===== src/rtl/role_pkg.sv =====
// role_pkg: shared constants and types for the player/enemy sprite pipeline
// Holds screen geometry, sprite size, the collision FSM state encoding,
// the transparent colour key and the enemy speed-offset ceiling.
package role_pkg;
    localparam int MAX_X = 640;
    localparam int MAX_Y = 480;
    localparam int SPRITE_W = 32;
    localparam int SPEED_MAX = 2000000;
    localparam logic [11:0] TRANSPARENT = 12'b000111110000;
    typedef enum logic [1:0] {ALIVE, INVULN, DEAD} role_state_t;
endpackage


===== src/rtl/role_box_overlap.sv =====
// role_box_overlap: combinational axis-aligned overlap test of two WxW boxes
// Ports:
//   a_x_i, a_y_i  top-left corner of box A
//   b_x_i, b_y_i  top-left corner of box B
//   overlap_o     1 when the boxes share at least one pixel
// Sums are formed in 11 bits so x+W never wraps; a gap of exactly W
// (edges touching) is not an overlap.
module role_box_overlap #(
    parameter int W = 32
) (
    input  logic [9:0] a_x_i,
    input  logic [9:0] a_y_i,
    input  logic [9:0] b_x_i,
    input  logic [9:0] b_y_i,
    output logic       overlap_o
);
    localparam logic [10:0] W11 = 11'(W);
    logic [10:0] ax, ay, bx, by;
    always_comb begin
        ax = {1'b0, a_x_i};
        ay = {1'b0, a_y_i};
        bx = {1'b0, b_x_i};
        by = {1'b0, b_y_i};
        overlap_o = (ax < bx + W11) & (bx < ax + W11) & (ay < by + W11) & (by < ay + W11);
    end
endmodule


===== src/rtl/role_collision_hp.sv =====
// role_collision_hp: player/enemy collision, hit points, invulnerability and difficulty feedback
// Ports:
//   clk, reset              clock; asynchronous active-high reset
//   jojo_x_i, jojo_y_i      player top-left position
//   enemy_x_i, enemy_y_i    enemy top-left position
//   enemy_valid_i           enemy active; no collisions when low
//   heal_i                  one-cycle pulse, +1 hp (ALIVE/INVULN only)
//   restart_i               one-cycle pulse, leaves DEAD with full hp
//   hp_o                    current hit points
//   hit_pulse_o             one cycle per counted hit
//   invuln_o                high while invulnerable
//   blink_o                 player sprite flash enable
//   game_over_o             high while dead
//   speed_offset_o          chase speed-up fed back to the enemy stage
// Build option: define COLLISION_GOD_MODE_EN to keep counting hits
// (pulse, speed step, invulnerability) without ever losing hp.
module role_collision_hp
    import role_pkg::role_state_t, role_pkg::ALIVE, role_pkg::INVULN, role_pkg::DEAD;
#(
    parameter int SPRITE_W      = 32,
    parameter int HP_MAX        = 5,
    parameter int INVULN_CYCLES = 50000000,
    parameter int SPEED_STEP    = 200000,
    parameter int SPEED_MAX     = 2000000,
    parameter int BLINK_BIT     = 22
) (
    input  logic        clk,
    input  logic        reset,
    input  logic [9:0]  jojo_x_i,
    input  logic [9:0]  jojo_y_i,
    input  logic [9:0]  enemy_x_i,
    input  logic [9:0]  enemy_y_i,
    input  logic        enemy_valid_i,
    input  logic        heal_i,
    input  logic        restart_i,
    output logic [2:0]  hp_o,
    output logic        hit_pulse_o,
    output logic        invuln_o,
    output logic        blink_o,
    output logic        game_over_o,
    output logic [25:0] speed_offset_o
);
    localparam logic [2:0]  HP_FULL  = 3'(HP_MAX);
    localparam logic [25:0] CNT_LOAD = 26'(INVULN_CYCLES - 1);
    localparam logic [26:0] STEP     = 27'(SPEED_STEP);
    localparam logic [26:0] SMAX     = 27'(SPEED_MAX);

    role_state_t state_q, state_d;
    logic        box_hit, overlap_q, hit_q, hit_d;
    logic [2:0]  hp_q, hp_d, hp_inc;
    logic [25:0] spd_q, spd_d, spd_sat, cnt_q, cnt_d;
    logic [26:0] spd_sum;

    role_box_overlap #(.W(SPRITE_W)) u_box (
        .a_x_i     (jojo_x_i),
        .a_y_i     (jojo_y_i),
        .b_x_i     (enemy_x_i),
        .b_y_i     (enemy_y_i),
        .overlap_o (box_hit)
    );

    always_ff @(posedge clk or posedge reset) begin
        if (reset) state_q <= ALIVE;
        else       state_q <= state_d;
    end

    always_ff @(posedge clk or posedge reset) begin
        if (reset) begin
            overlap_q <= 1'b0;
            hit_q     <= 1'b0;
            hp_q      <= HP_FULL;
            spd_q     <= '0;
            cnt_q     <= '0;
        end else begin
            overlap_q <= enemy_valid_i & box_hit;
            hit_q     <= hit_d;
            hp_q      <= hp_d;
            spd_q     <= spd_d;
            cnt_q     <= cnt_d;
        end
    end

    always_comb begin
        spd_sum = {1'b0, spd_q} + STEP;
        spd_sat = (spd_sum > SMAX) ? SMAX[25:0] : spd_sum[25:0];
        hp_inc  = (hp_q >= HP_FULL) ? HP_FULL : hp_q + 3'd1;
    end

    // A counted hit takes priority over a heal arriving in the same cycle.
    always_comb begin
        state_d = state_q;
        hp_d    = hp_q;
        spd_d   = spd_q;
        cnt_d   = cnt_q;
        hit_d   = 1'b0;
        case (state_q)
            ALIVE: begin
                if (overlap_q) begin
                    hit_d = 1'b1;
                    spd_d = spd_sat;
`ifdef COLLISION_GOD_MODE_EN
                    cnt_d   = CNT_LOAD;
                    state_d = INVULN;
`else
                    hp_d = hp_q - 3'd1;
                    if (hp_q > 3'd1) begin
                        cnt_d   = CNT_LOAD;
                        state_d = INVULN;
                    end else begin
                        state_d = DEAD;
                    end
`endif
                end else if (heal_i) begin
                    hp_d = hp_inc;
                end
            end
            INVULN: begin
                hp_d = heal_i ? hp_inc : hp_q;
                // Counter reaches 0 on the last invulnerable cycle, giving exactly INVULN_CYCLES cycles.
                if (cnt_q == '0) state_d = ALIVE;
                else             cnt_d = cnt_q - 26'd1;
            end
            DEAD: begin
                if (restart_i) begin
                    hp_d    = HP_FULL;
                    spd_d   = '0;
                    state_d = ALIVE;
                end
            end
            default: state_d = ALIVE;
        endcase
    end

    always_comb begin
        invuln_o       = (state_q == INVULN);
        game_over_o    = (state_q == DEAD);
        blink_o        = (state_q == INVULN) & cnt_q[BLINK_BIT];
        hp_o           = hp_q;
        hit_pulse_o    = hit_q;
        speed_offset_o = spd_q;
    end
endmodule


===== config.mk =====
export PLATFORM = ihp-sg13g2
export DESIGN_NAME = role_collision_hp
export DESIGN_NICKNAME = d
export VERILOG_FILES = /design/src/rtl/role_pkg.sv /design/src/rtl/role_box_overlap.sv /design/src/rtl/role_collision_hp.sv
export SDC_FILE = /design/constraint.sdc
export NUM_CORES = 1
export LEC_CHECK = 0
export ABC_AREA = 1
export ABC_CLOCK_PERIOD_IN_PS = 5400
export BUFFER_PORTS_ARGS = -buffer_cell sg13g2_buf_2
export CAP_MARGIN = 5
export CORE_UTILIZATION = 55
export DETAILED_ROUTE_END_ITERATION = 16
export PLACE_DENSITY = 0.84
export RECOVER_POWER = 100
export SLEW_MARGIN = 25
export SYNTH_ARGS = -nofsm -noshare
export SYNTH_HDL_FRONTEND = slang
export SYNTH_SLANG_ARGS = --single-unit

===== constraint.sdc =====
create_clock -name clk -period 5.4 [get_ports clk]
set_input_delay 0.81 -clock clk [delete_from_list [all_inputs] [get_ports clk]]
set_output_delay 0.81 -clock clk [all_outputs]
set_load 0.05 [all_outputs]

==> run metrics, run 1 <==
Post-route DRC=0; clk_skew=4.30 ps; Area Overhead vs Synth=8.68%; status=finished clean; post-synth top area share=0.358; DP Wirelength=9770 µm; sw frac=0.340; Die Ht=144 µm; Slew Limit Headroom=0.795; number of global-route vias before repair=3,390; CP endpoint kind=flop; Syn Area/Cell=12.1 µm²; hold slack=302 ps; Die X-Extent=144 µm; Cell Area, Synth=6560 µm²; Sink Count=48; final net count=668; synth top area cells=dfrbpq_1, nand2_1, nand3_1; number of max-cap violations=0; crit path DAT=2810 ps; unrepaired setup endpoints after global routing=no; share of power burned in registers=0.543; Worst Path Buf+Inv=1; Clk pwr share=0.098; post-cts resize count=0; clock slew at reported path FFs=40 ps; combinational share of power=0.359; max-fanout violation count=0; fillers=666; pin count of the biggest net entering global routing=9; synth warn=1; Worst setup SP type=flop; sequential share of the synthesized area=0.358; Worst path slowest cell=nand3_1; post-place instance area=7070 µm²; largest area contributor in the netlist=dfrbpq_1; Worst Tran Pin Value=514 ps; first-pass GRT wire length=19,500 µm; initial antenna violation count=0; core area=11,500 µm²; Final period util=0.499; CTS tree=built; maximum fanout along the worst path=8; Hold-fix buffers, CTS=0; Sum Neg Setup Slack=0 ps; layout cell share with drive strength beyond 1=0.0886; design area=7130 µm²; RD Place Congestion=0.489; synth unique cells=30; TAP cells=0; Pint=0.000906 W; htree depth=3; CP Data Required Time=5520 ps; commonest cells in the synthesized netlist=nand2_1, inv_1, nand3_1, nor2_1, dfrbpq_1; Core Rows=28; DRT iter0 DRCs=246; crit path kind=reg2reg; GRT Total Usage=0.0779; Via density=5.76; Static Leak=300 nW; worst skew pair latency=230 ps; Clock Tree Buf Depth=2; Setup Buffers After CTS=0; Total Power Consumption=0.00137 W; max incr delay on CP=340 ps; WL/cell=19.2 µm; count leader, synth=nand2_1; Num CTS Buffers=9; Hold Vio Cnt, Final=0; I/O pins=78; Sw Pwr=0.000466 W; Slew Viols, Final=0; drt total wl=11,900 µm; fmax=371 MHz; Final setup violation count=0; Via Count=3,575; Antenna Nets Post-Route=0; type of the worst min-delay path=reg2reg; FF+latch count, synth=48; PD cells=193 nW/µm²; top_reg_cell synth=dfrbpq_1; clock period minus worst slack=2690 ps; die area=20,800 µm²; DRT Pass-1 Iters=4; Max rail drop VDD=2.73 mV; crit-path cells=nor2_1 > nand4_1 > nor3_1 > nand4_1 > nor3_1 > nand4_1 > nor3_1 > nand3_1 > buf_1 > nand3_1 > nand2_1; port bufs=66; GRT Residual Overflow=0; Clock Root Buffer=buf_4; Antenna diodes=0; Gate Count Post-Synth=543; Initial Util=0.569; family with the most delay on the worst path=simple AND/OR/NAND/NOR gates; post-layout util=0.618
power by group through the flow:
| stage | Clock, W | Sequential (W) | Combinational [W] |
|---|---|---|---|
| 2_1_floorplan | 0 | 0.000801 | 0.000329 |
| 3_3_place_gp | 0 | 0.000748 | 0.000493 |
| 3_5_place_dp | 0 | 0.000752 | 0.000506 |
| 4_1_cts | 0.000142 | 0.000746 | 0.000507 |
| 5_1_grt | 0.000154 | 0.000759 | 0.000550 |
| 6_report | 0.000135 | 0.000745 | 0.000493 |
cell families (layout without fill, tap and decap cells):
kind of cell / after synthesis / after routing / synth area share
other: 1 / 11 / 0.00111
AO/OA/AOI/OAI: 71 / 71 / 0.103
buffers and inverters: 104 / 172 / 0.111
AND/OR/NAND/NOR: 297 / 297 / 0.378
flip-flops: 48 / 48 / 0.358
XOR/XNOR: 22 / 22 / 0.0487
state kept, by name, summed over array words and instances (netlist names):
signal	cells
speed_offset_o	15
hp_o	3
hit_pulse_o	1
state_q	2
cnt_q	26
overlap_q	1
final timing paths:
path                           from         to  slack [ps]  cells after the start
hold reg to reg            cnt_q[9]   cnt_q[9]         300                      2
min in group asynchronous     reset  cnt_q[22]         870                      2
hold / removal             cnt_q[9]   cnt_q[9]         300                      2
setup / recovery           cnt_q[0]   cnt_q[2]        2710                     11
max in group asynchronous     reset   cnt_q[7]        3840                      5
setup reg to reg           cnt_q[0]   cnt_q[2]        2710                     11
cell type report:
type	instances	area (µm²)	share of cell area
multi-input combinational	390	3440	0.483
timing repair buffer	88	717	0.101
tie	11	79.8	0.0112
sequential	48	2350	0.330
inverter	75	408	0.0573
clock buffer	9	131	0.0183
cell usage in the layout, fill, tap and decap left out:
cell / instances
buf_2: 43
dfrbpq_1: 48
xor2_1: 5
or2_1: 1
and2_1: 3
nor2b_1: 3
nand2_1: 114
tielo: 11
xnor2_1: 17
a22oi_1: 10
nand2b_1: 16
nand3b_1: 7
nand2_2: 1
nor2_1: 52
nor4_1: 3
a221oi_1: 1
a21oi_2: 1
a21oi_1: 24
buf_1: 45
buf_4: 9
o21ai_1: 34
inv_1: 75
nor3_1: 16
nor3_2: 1
nand3_1: 72
a21o_1: 1
nand4_1: 8
metal layers:
metal,routed length [µm],share of wire,GRT usage
Metal5,2,0.00017,0
Metal4,372,0.031,0
Metal3,4630,0.39,0.111
Metal2,6900,0.58,0.214
per-stage QoR:
step                cells  setup WS [ps]
global route          621           2430
CTS                   621           3080
floorplan             553           3540
global placement      612           3210
detailed placement    612           3100
finish                621           2710
worst min-delay path: stages, from the launching register on:
cell      delay, ps
dfrbpq_1        180
nand3_1          40
nand2_1          40
Note: power is estimated with default switching activity, not from simulation.
==> inputs of run 2 (changes only) <==
- ABC_CLOCK_PERIOD_IN_PS: 5400 -> 2200
- CORE_UTILIZATION: 55 -> 51
- PLACE_DENSITY: 0.84 -> 0.82
- clock period: 5.4 -> 2.2 ns (I/O delays scaled with it)
==> run 2 against run 1 <==
  * Combinational power rose by 150%
  * Sequential cell count stayed put
  * Maximum frequency is 36% higher
  * Critical path type unchanged
  * Cell count rose by 1.3%
  * Routed wire length up 4.4%
  * Register-to-register slack got worse by 2500 ps
  * Sequential power up 150%
  * Via count unchanged
  * Largest power group unchanged
  * Critical endpoint is now cnt_q[13]
==> run metrics, run 2 (synthesis gave the netlist of run 1 again) <==
combinational share of power=0.360 (about the same); number of flip-flops in the largest register=26 (unchanged); Clk pwr share=0.099 (about the same); commonest non-fill, non-tap cells in the layout=nand2_1, inv_1, nand3_1, nor2_1, buf_1; die area=22,000 µm² (+5.9%); final net count=676 (+1.2%); Num CTS Buffers=9 (unchanged); CP Data Required Time=2310 ps (-3210 ps); Worst Tran Pin Value=582 ps (+68.6 ps); Pint=0.00223 W (+150%); Slew Limit Headroom=0.768 (-0.0273); share of power burned in registers=0.541 (-0.002); crit-path cells=nor2_2 > nand4_1 > buf_2 > nor3_2 > nand4_1 > nor3_2 > nand3_1 > nor3_2 > nand3_1 > nand2_1 > buf_1 > nand3_1 > nand2_1; clock slew at reported path FFs=50 ps (about the same); number of global-route vias before repair=3,480 (+2.7%); Sw Pwr=0.00116 W (+150%); Core Rows=29 (+3.6%); crit path kind=reg2reg; Hold Vio Cnt, Final=0 (unchanged); type of the worst min-delay path=reg2reg; crit path DAT=2090 ps (-720 ps); Clock Tree Buf Depth=2 (unchanged); DRT iter0 DRCs=244 (-0.81%); Final period util=0.900 (+0.402); Worst path slowest cell=dfrbpq_1; DP Wirelength=9970 µm (+2.1%); sw frac=0.343 (+0.00288); GRT Total Usage=0.0773 (-0.000554); Clock Root Buffer=buf_4; port bufs=66 (unchanged); Max rail drop VDD=6.80 mV (+150%); Via density=5.68 (-1.3%); I/O pins=78 (unchanged); Final setup violation count=0 (unchanged); Area Overhead vs Synth=10.1%; Die X-Extent=148 µm (+2.9%); Antenna diodes=0 (unchanged); PD cells=469 nW/µm² (+140%); most common cell after layout, fill and taps aside=nand2_1; htree depth=3 (unchanged); Sum Neg Setup Slack=0 ps (unchanged); Antenna Nets Post-Route=0 (unchanged); max-fanout violation count=0 (unchanged); TAP cells=0 (unchanged); Slew Viols, Final=0 (unchanged); Worst setup SP type=flop; status=finished clean; Die Ht=148 µm (+2.9%); Post-route DRC=0 (unchanged); post-place instance area=7100 µm² (+0.33%); Sink Count=48 (unchanged); design area=7230 µm² (+1.3%); unrepaired setup endpoints after global routing=no; DRT Pass-1 Iters=4 (unchanged); fillers=720 (+8.1%); worst skew pair latency=230 ps (about the same); number of max-cap violations=0 (unchanged); pin count of the biggest net entering global routing=9 (unchanged); fmax=505 MHz (+36%); Static Leak=346 nW (+15%); WL/cell=19.8 µm (+3.1%); CP endpoint kind=flop; max incr delay on CP=220 ps (-120 ps); maximum fanout along the worst path=7 (-1); clk_skew=8.48 ps (+4.17 ps); Via Count=3,575 (unchanged); post-layout util=0.584 (-0.0339); initial antenna violation count=0 (unchanged); GRT Residual Overflow=0 (unchanged); drt total wl=12,400 µm (+4.4%); Initial Util=0.531 (-0.0383); RD Place Congestion=0.502 (+2.7%); core area=12,400 µm² (+7.2%); first-pass GRT wire length=20,300 µm (+3.9%); clock period minus worst slack=1980 ps (-713 ps); CTS tree=built; Total Power Consumption=0.00339 W (+150%); layout cell share with drive strength beyond 1=0.0986 (+0.0100); Reg with most FFs=cnt_q
[run 2: changes by cell type in the layout (fill, tap and decap cells not counted), moves of 2 or more]
cell / change
buf_2: +2
nor3_2: +4
nor3_1: -4
buf_1: +5
[run 2: path summary, 6_finish.rpt]
kind / startpoint / slack, ps / cells after the start / endpoint
max: cnt_q[0] / 220 / 13 / cnt_q[13]
min reg2reg: cnt_q[9] / 300 / 2 / cnt_q[9]
min: cnt_q[9] / 300 / 2 / cnt_q[9]
max reg2reg: cnt_q[0] / 220 / 13 / cnt_q[13]
min in group asynchronous: reset / 390 / 2 / cnt_q[23]
max in group asynchronous: reset / 1330 / 4 / speed_offset_o[17]
[run 2: metal layers]
layer | track usage | vias to the layer above | wire length (µm) | share of wire
Metal5 | 0 | - | 6 | 0.00048
Metal4 | 0 | 2 | 309 | 0.025
Metal3 | 0.112 | 75 | 4840 | 0.39
Metal2 | 0.208 | 1544 | 7270 | 0.58
Metal1 | - | 1954 | - | -
[run 2: power by group through the flow]
stage          clock network (W)  registers, W  logic [W]
2_1_floorplan                  0       0.00197   0.000807
3_3_place_gp                   0       0.00184    0.00120
3_5_place_dp                   0       0.00185    0.00124
4_1_cts                 0.000343       0.00183    0.00125
5_1_grt                 0.000377       0.00187    0.00136
6_report                0.000336       0.00183    0.00122
[run 2: stage by stage]
stage | setup slack, ps | hold slack, ps | cells
2_1_floorplan | 383 | 269 | 553
3_3_place_gp | 275 | 280 | 615
3_5_place_dp | 150 | 293 | 615
4_1_cts | 134 | 305 | 624
5_1_grt | 6.74 | 313 | 629
6_report | 219 | 300 | 629
[run 2: final cells by class]
type | count | area (µm²) | share of cell area
Tie cell | 11 | 79.8 | 0.0110
Sequential cell | 48 | 2350 | 0.325
Clock buffer | 9 | 131 | 0.0181
Timing Repair Buffer | 96 | 786 | 0.109
Inverter | 75 | 408 | 0.0565
Multi-Input combinational cell | 390 | 3470 | 0.480
[run 2: worst max-delay path: cells and delay by family, from the launching register on]
family	cells	cell delay (ps)
AND/OR/NAND/NOR	11	1320
buffers and inverters	2	300
flip-flops	1	220
[run 2: timing repair]
action                     4_1_cts  5_1_grt
setup buffers                    0        5
resized for setup                0        0
hold buffers                     0        0
setup endpoints to repair        0       25
==> inputs of run 3 (changes only) <==
- CORE_UTILIZATION: 51 -> 52
- CTS_BUF_LIST: default -> sg13g2_buf_2 sg13g2_buf_4 sg13g2_buf_8
- PLACE_DENSITY: 0.82 -> 0.83
==> run 3 against run 2 <==
  * Combinational power about the same
  * Routed wire length up 1.3%
  * Global-route usage about the same
  * Register-to-register slack got worse by 30 ps
  * Non-clock buffer count increased by 3
  * Clock-buffer cell count is the same
  * Setup slack got worse by 31 ps
  * Cell count up 0.48%
  * Hold slack about the same
  * Critical endpoint is now cnt_q[1]
==> run metrics, run 3 (synthesis gave the netlist of run 1 again) <==
RD Place Congestion=0.517 (+2.9%); Die Ht=147 µm (-0.74%); crit path DAT=2120 ps (+30 ps); Metal3 usage=0.113 (+0.000228); Slew Limit Headroom=0.780 (+0.0127); Worst setup SP type=flop; GRT Residual Overflow=0 (unchanged); Worst Tran Pin Value=551 ps (-31.8 ps); maximum fanout along the worst path=8 (+1); Total Power Consumption=0.00340 W (+0.20%); Slew Viols, Final=0 (unchanged); Area Overhead vs Synth=10.6%; number of max-cap violations=0 (unchanged); Final setup violation count=0 (unchanged); DP Wirelength=10,000 µm (+0.72%); die area=21,700 µm² (-1.5%); pin count of the biggest net entering global routing=9 (unchanged); Core Rows=29 (unchanged); worst skew pair latency=230 ps (about the same); initial antenna violation count=0 (unchanged); number of global-route vias before repair=3,548 (+2.0%); clock period minus worst slack=2010 ps (+30.7 ps); commonest non-fill, non-tap cells in the layout=nand2_1, inv_1, nand3_1, buf_1, nor2_1; Clock Root Buffer=buf_4; layout cell share with drive strength beyond 1=0.0965 (-0.00205); DRT Pass-1 Iters=5 (+1); PD cells=468 nW/µm² (-0.20%); Die X-Extent=147 µm (-0.74%); Sink Count=48 (unchanged); hold slack=300 ps (+0.0690 ps); type of the worst min-delay path=reg2reg; layer with the highest usage=Metal2; Antenna diodes=0 (unchanged); Final period util=0.914 (+0.0139); Clock Tree Buf Depth=2 (unchanged); TAP cells=0 (unchanged); most common cell after layout, fill and taps aside=nand2_1; Metal4 global-route usage=0.00106 (+0.00106); first-pass GRT wire length=20,100 µm (-0.89%); crit path kind=reg2reg; number of flip-flops in the largest register=26 (unchanged); Metal2 Use GR=0.209 (+0.000616); Hold Vio Cnt, Final=0 (unchanged); DRT iter0 DRCs=218 (-11%); Max rail drop VDD=8.67 mV (+28%); status=finished clean; Via density=5.84 (+2.8%); Initial Util=0.535 (+0.00455); CP endpoint kind=flop; CP Data Required Time=2310 ps (about the same); register area=2350 µm² (unchanged); fillers=719 (-0.14%); Post-route DRC=0 (unchanged); CTS tree=built; clk_skew=7.64 ps (-0.832 ps); Antenna Nets Post-Route=0 (unchanged); Hold-fix buffers, CTS=0 (unchanged); WL/cell=19.9 µm (+0.86%); Static Leak=339 nW (-2.2%); drt total wl=12,600 µm (+1.3%); max-fanout violation count=0 (unchanged); core area=12,300 µm² (-0.85%); post-layout util=0.592 (+0.00738); fmax=497 MHz (-1.5%); final net count=679 (+0.44%); I/O pins=78 (unchanged); clock slew at reported path FFs=50 ps (about the same); htree depth=3 (unchanged); Via Count=3,691 (+3.2%); GRT Total Usage=0.0777 (+0.000329); Num CTS Buffers=9 (unchanged); Reg with most FFs=cnt_q; port bufs=66 (unchanged); multi-input logic area=3470 µm² (unchanged)
## run 3: what timing repair did
item / in CTS / in global routing
endpoints found under the setup margin: 0 / 25
setup buffers: 0 / 7
gates resized for setup: 0 / 1
## run 3: power by group
group          switching, W  total [W]  internal (W)
clock network      0.000186   0.000337      0.000151
registers          0.000199    0.00184       0.00164
logic              0.000783    0.00122      0.000440
## run 3: per-stage QoR
stage | instance area (µm²) | instances | TNS [ps] | worst slack (ps)
after detailed placement | 7100 | 616 | 0 | 145
after global placement | 7100 | 616 | 0 | 282
after global routing | 7260 | 632 | -130 | -28.1
final | 7260 | 632 | 0 | 188
after floorplan | 6630 | 553 | 0 | 383
after CTS | 7230 | 625 | 0 | 127
## run 3: layout make-up
cell class / count / area share
tie: 11 / 0.0110
inverter: 75 / 0.0563
timing repair buffer: 99 / 0.112
clock buffer: 9 / 0.0180
multi-input combinational: 390 / 0.478
sequential: 48 / 0.324
## run 3: final timing paths
kind / to / startpoint / cells after the start / slack, ps
setup / recovery: cnt_q[1] / cnt_q[0] / 12 / 190
hold / removal: cnt_q[7] / cnt_q[7] / 2 / 300
setup reg to reg: cnt_q[1] / cnt_q[0] / 12 / 190
hold reg to reg: cnt_q[7] / cnt_q[7] / 2 / 300
max in group asynchronous: cnt_q[15] / reset / 4 / 1230
min in group asynchronous: speed_offset_o[7] / reset / 2 / 410
## run 3: metal layers
| metal | vias up | wire length [µm] | part of all wire |
|---|---|---|---|
| Metal4 | 2 | 738 | 0.059 |
| Metal3 | 145 | 4910 | 0.39 |
| Metal2 | 1595 | 6950 | 0.55 |
| Metal5 | - | 2 | 0.00016 |
| Metal1 | 1949 | - | - |
## run 3: worst max-delay path: stages (launching register included)
cell and delay [ps]:
dfrbpq_1 220, nor2_2 110, nand4_1 110, buf_1 120, nor3_2 120, nand4_1 160
nor3_2 150, nand4_1 210, nor3_2 170, nand3_1 200, buf_1 190, nand3_1 70
nand2_1 60
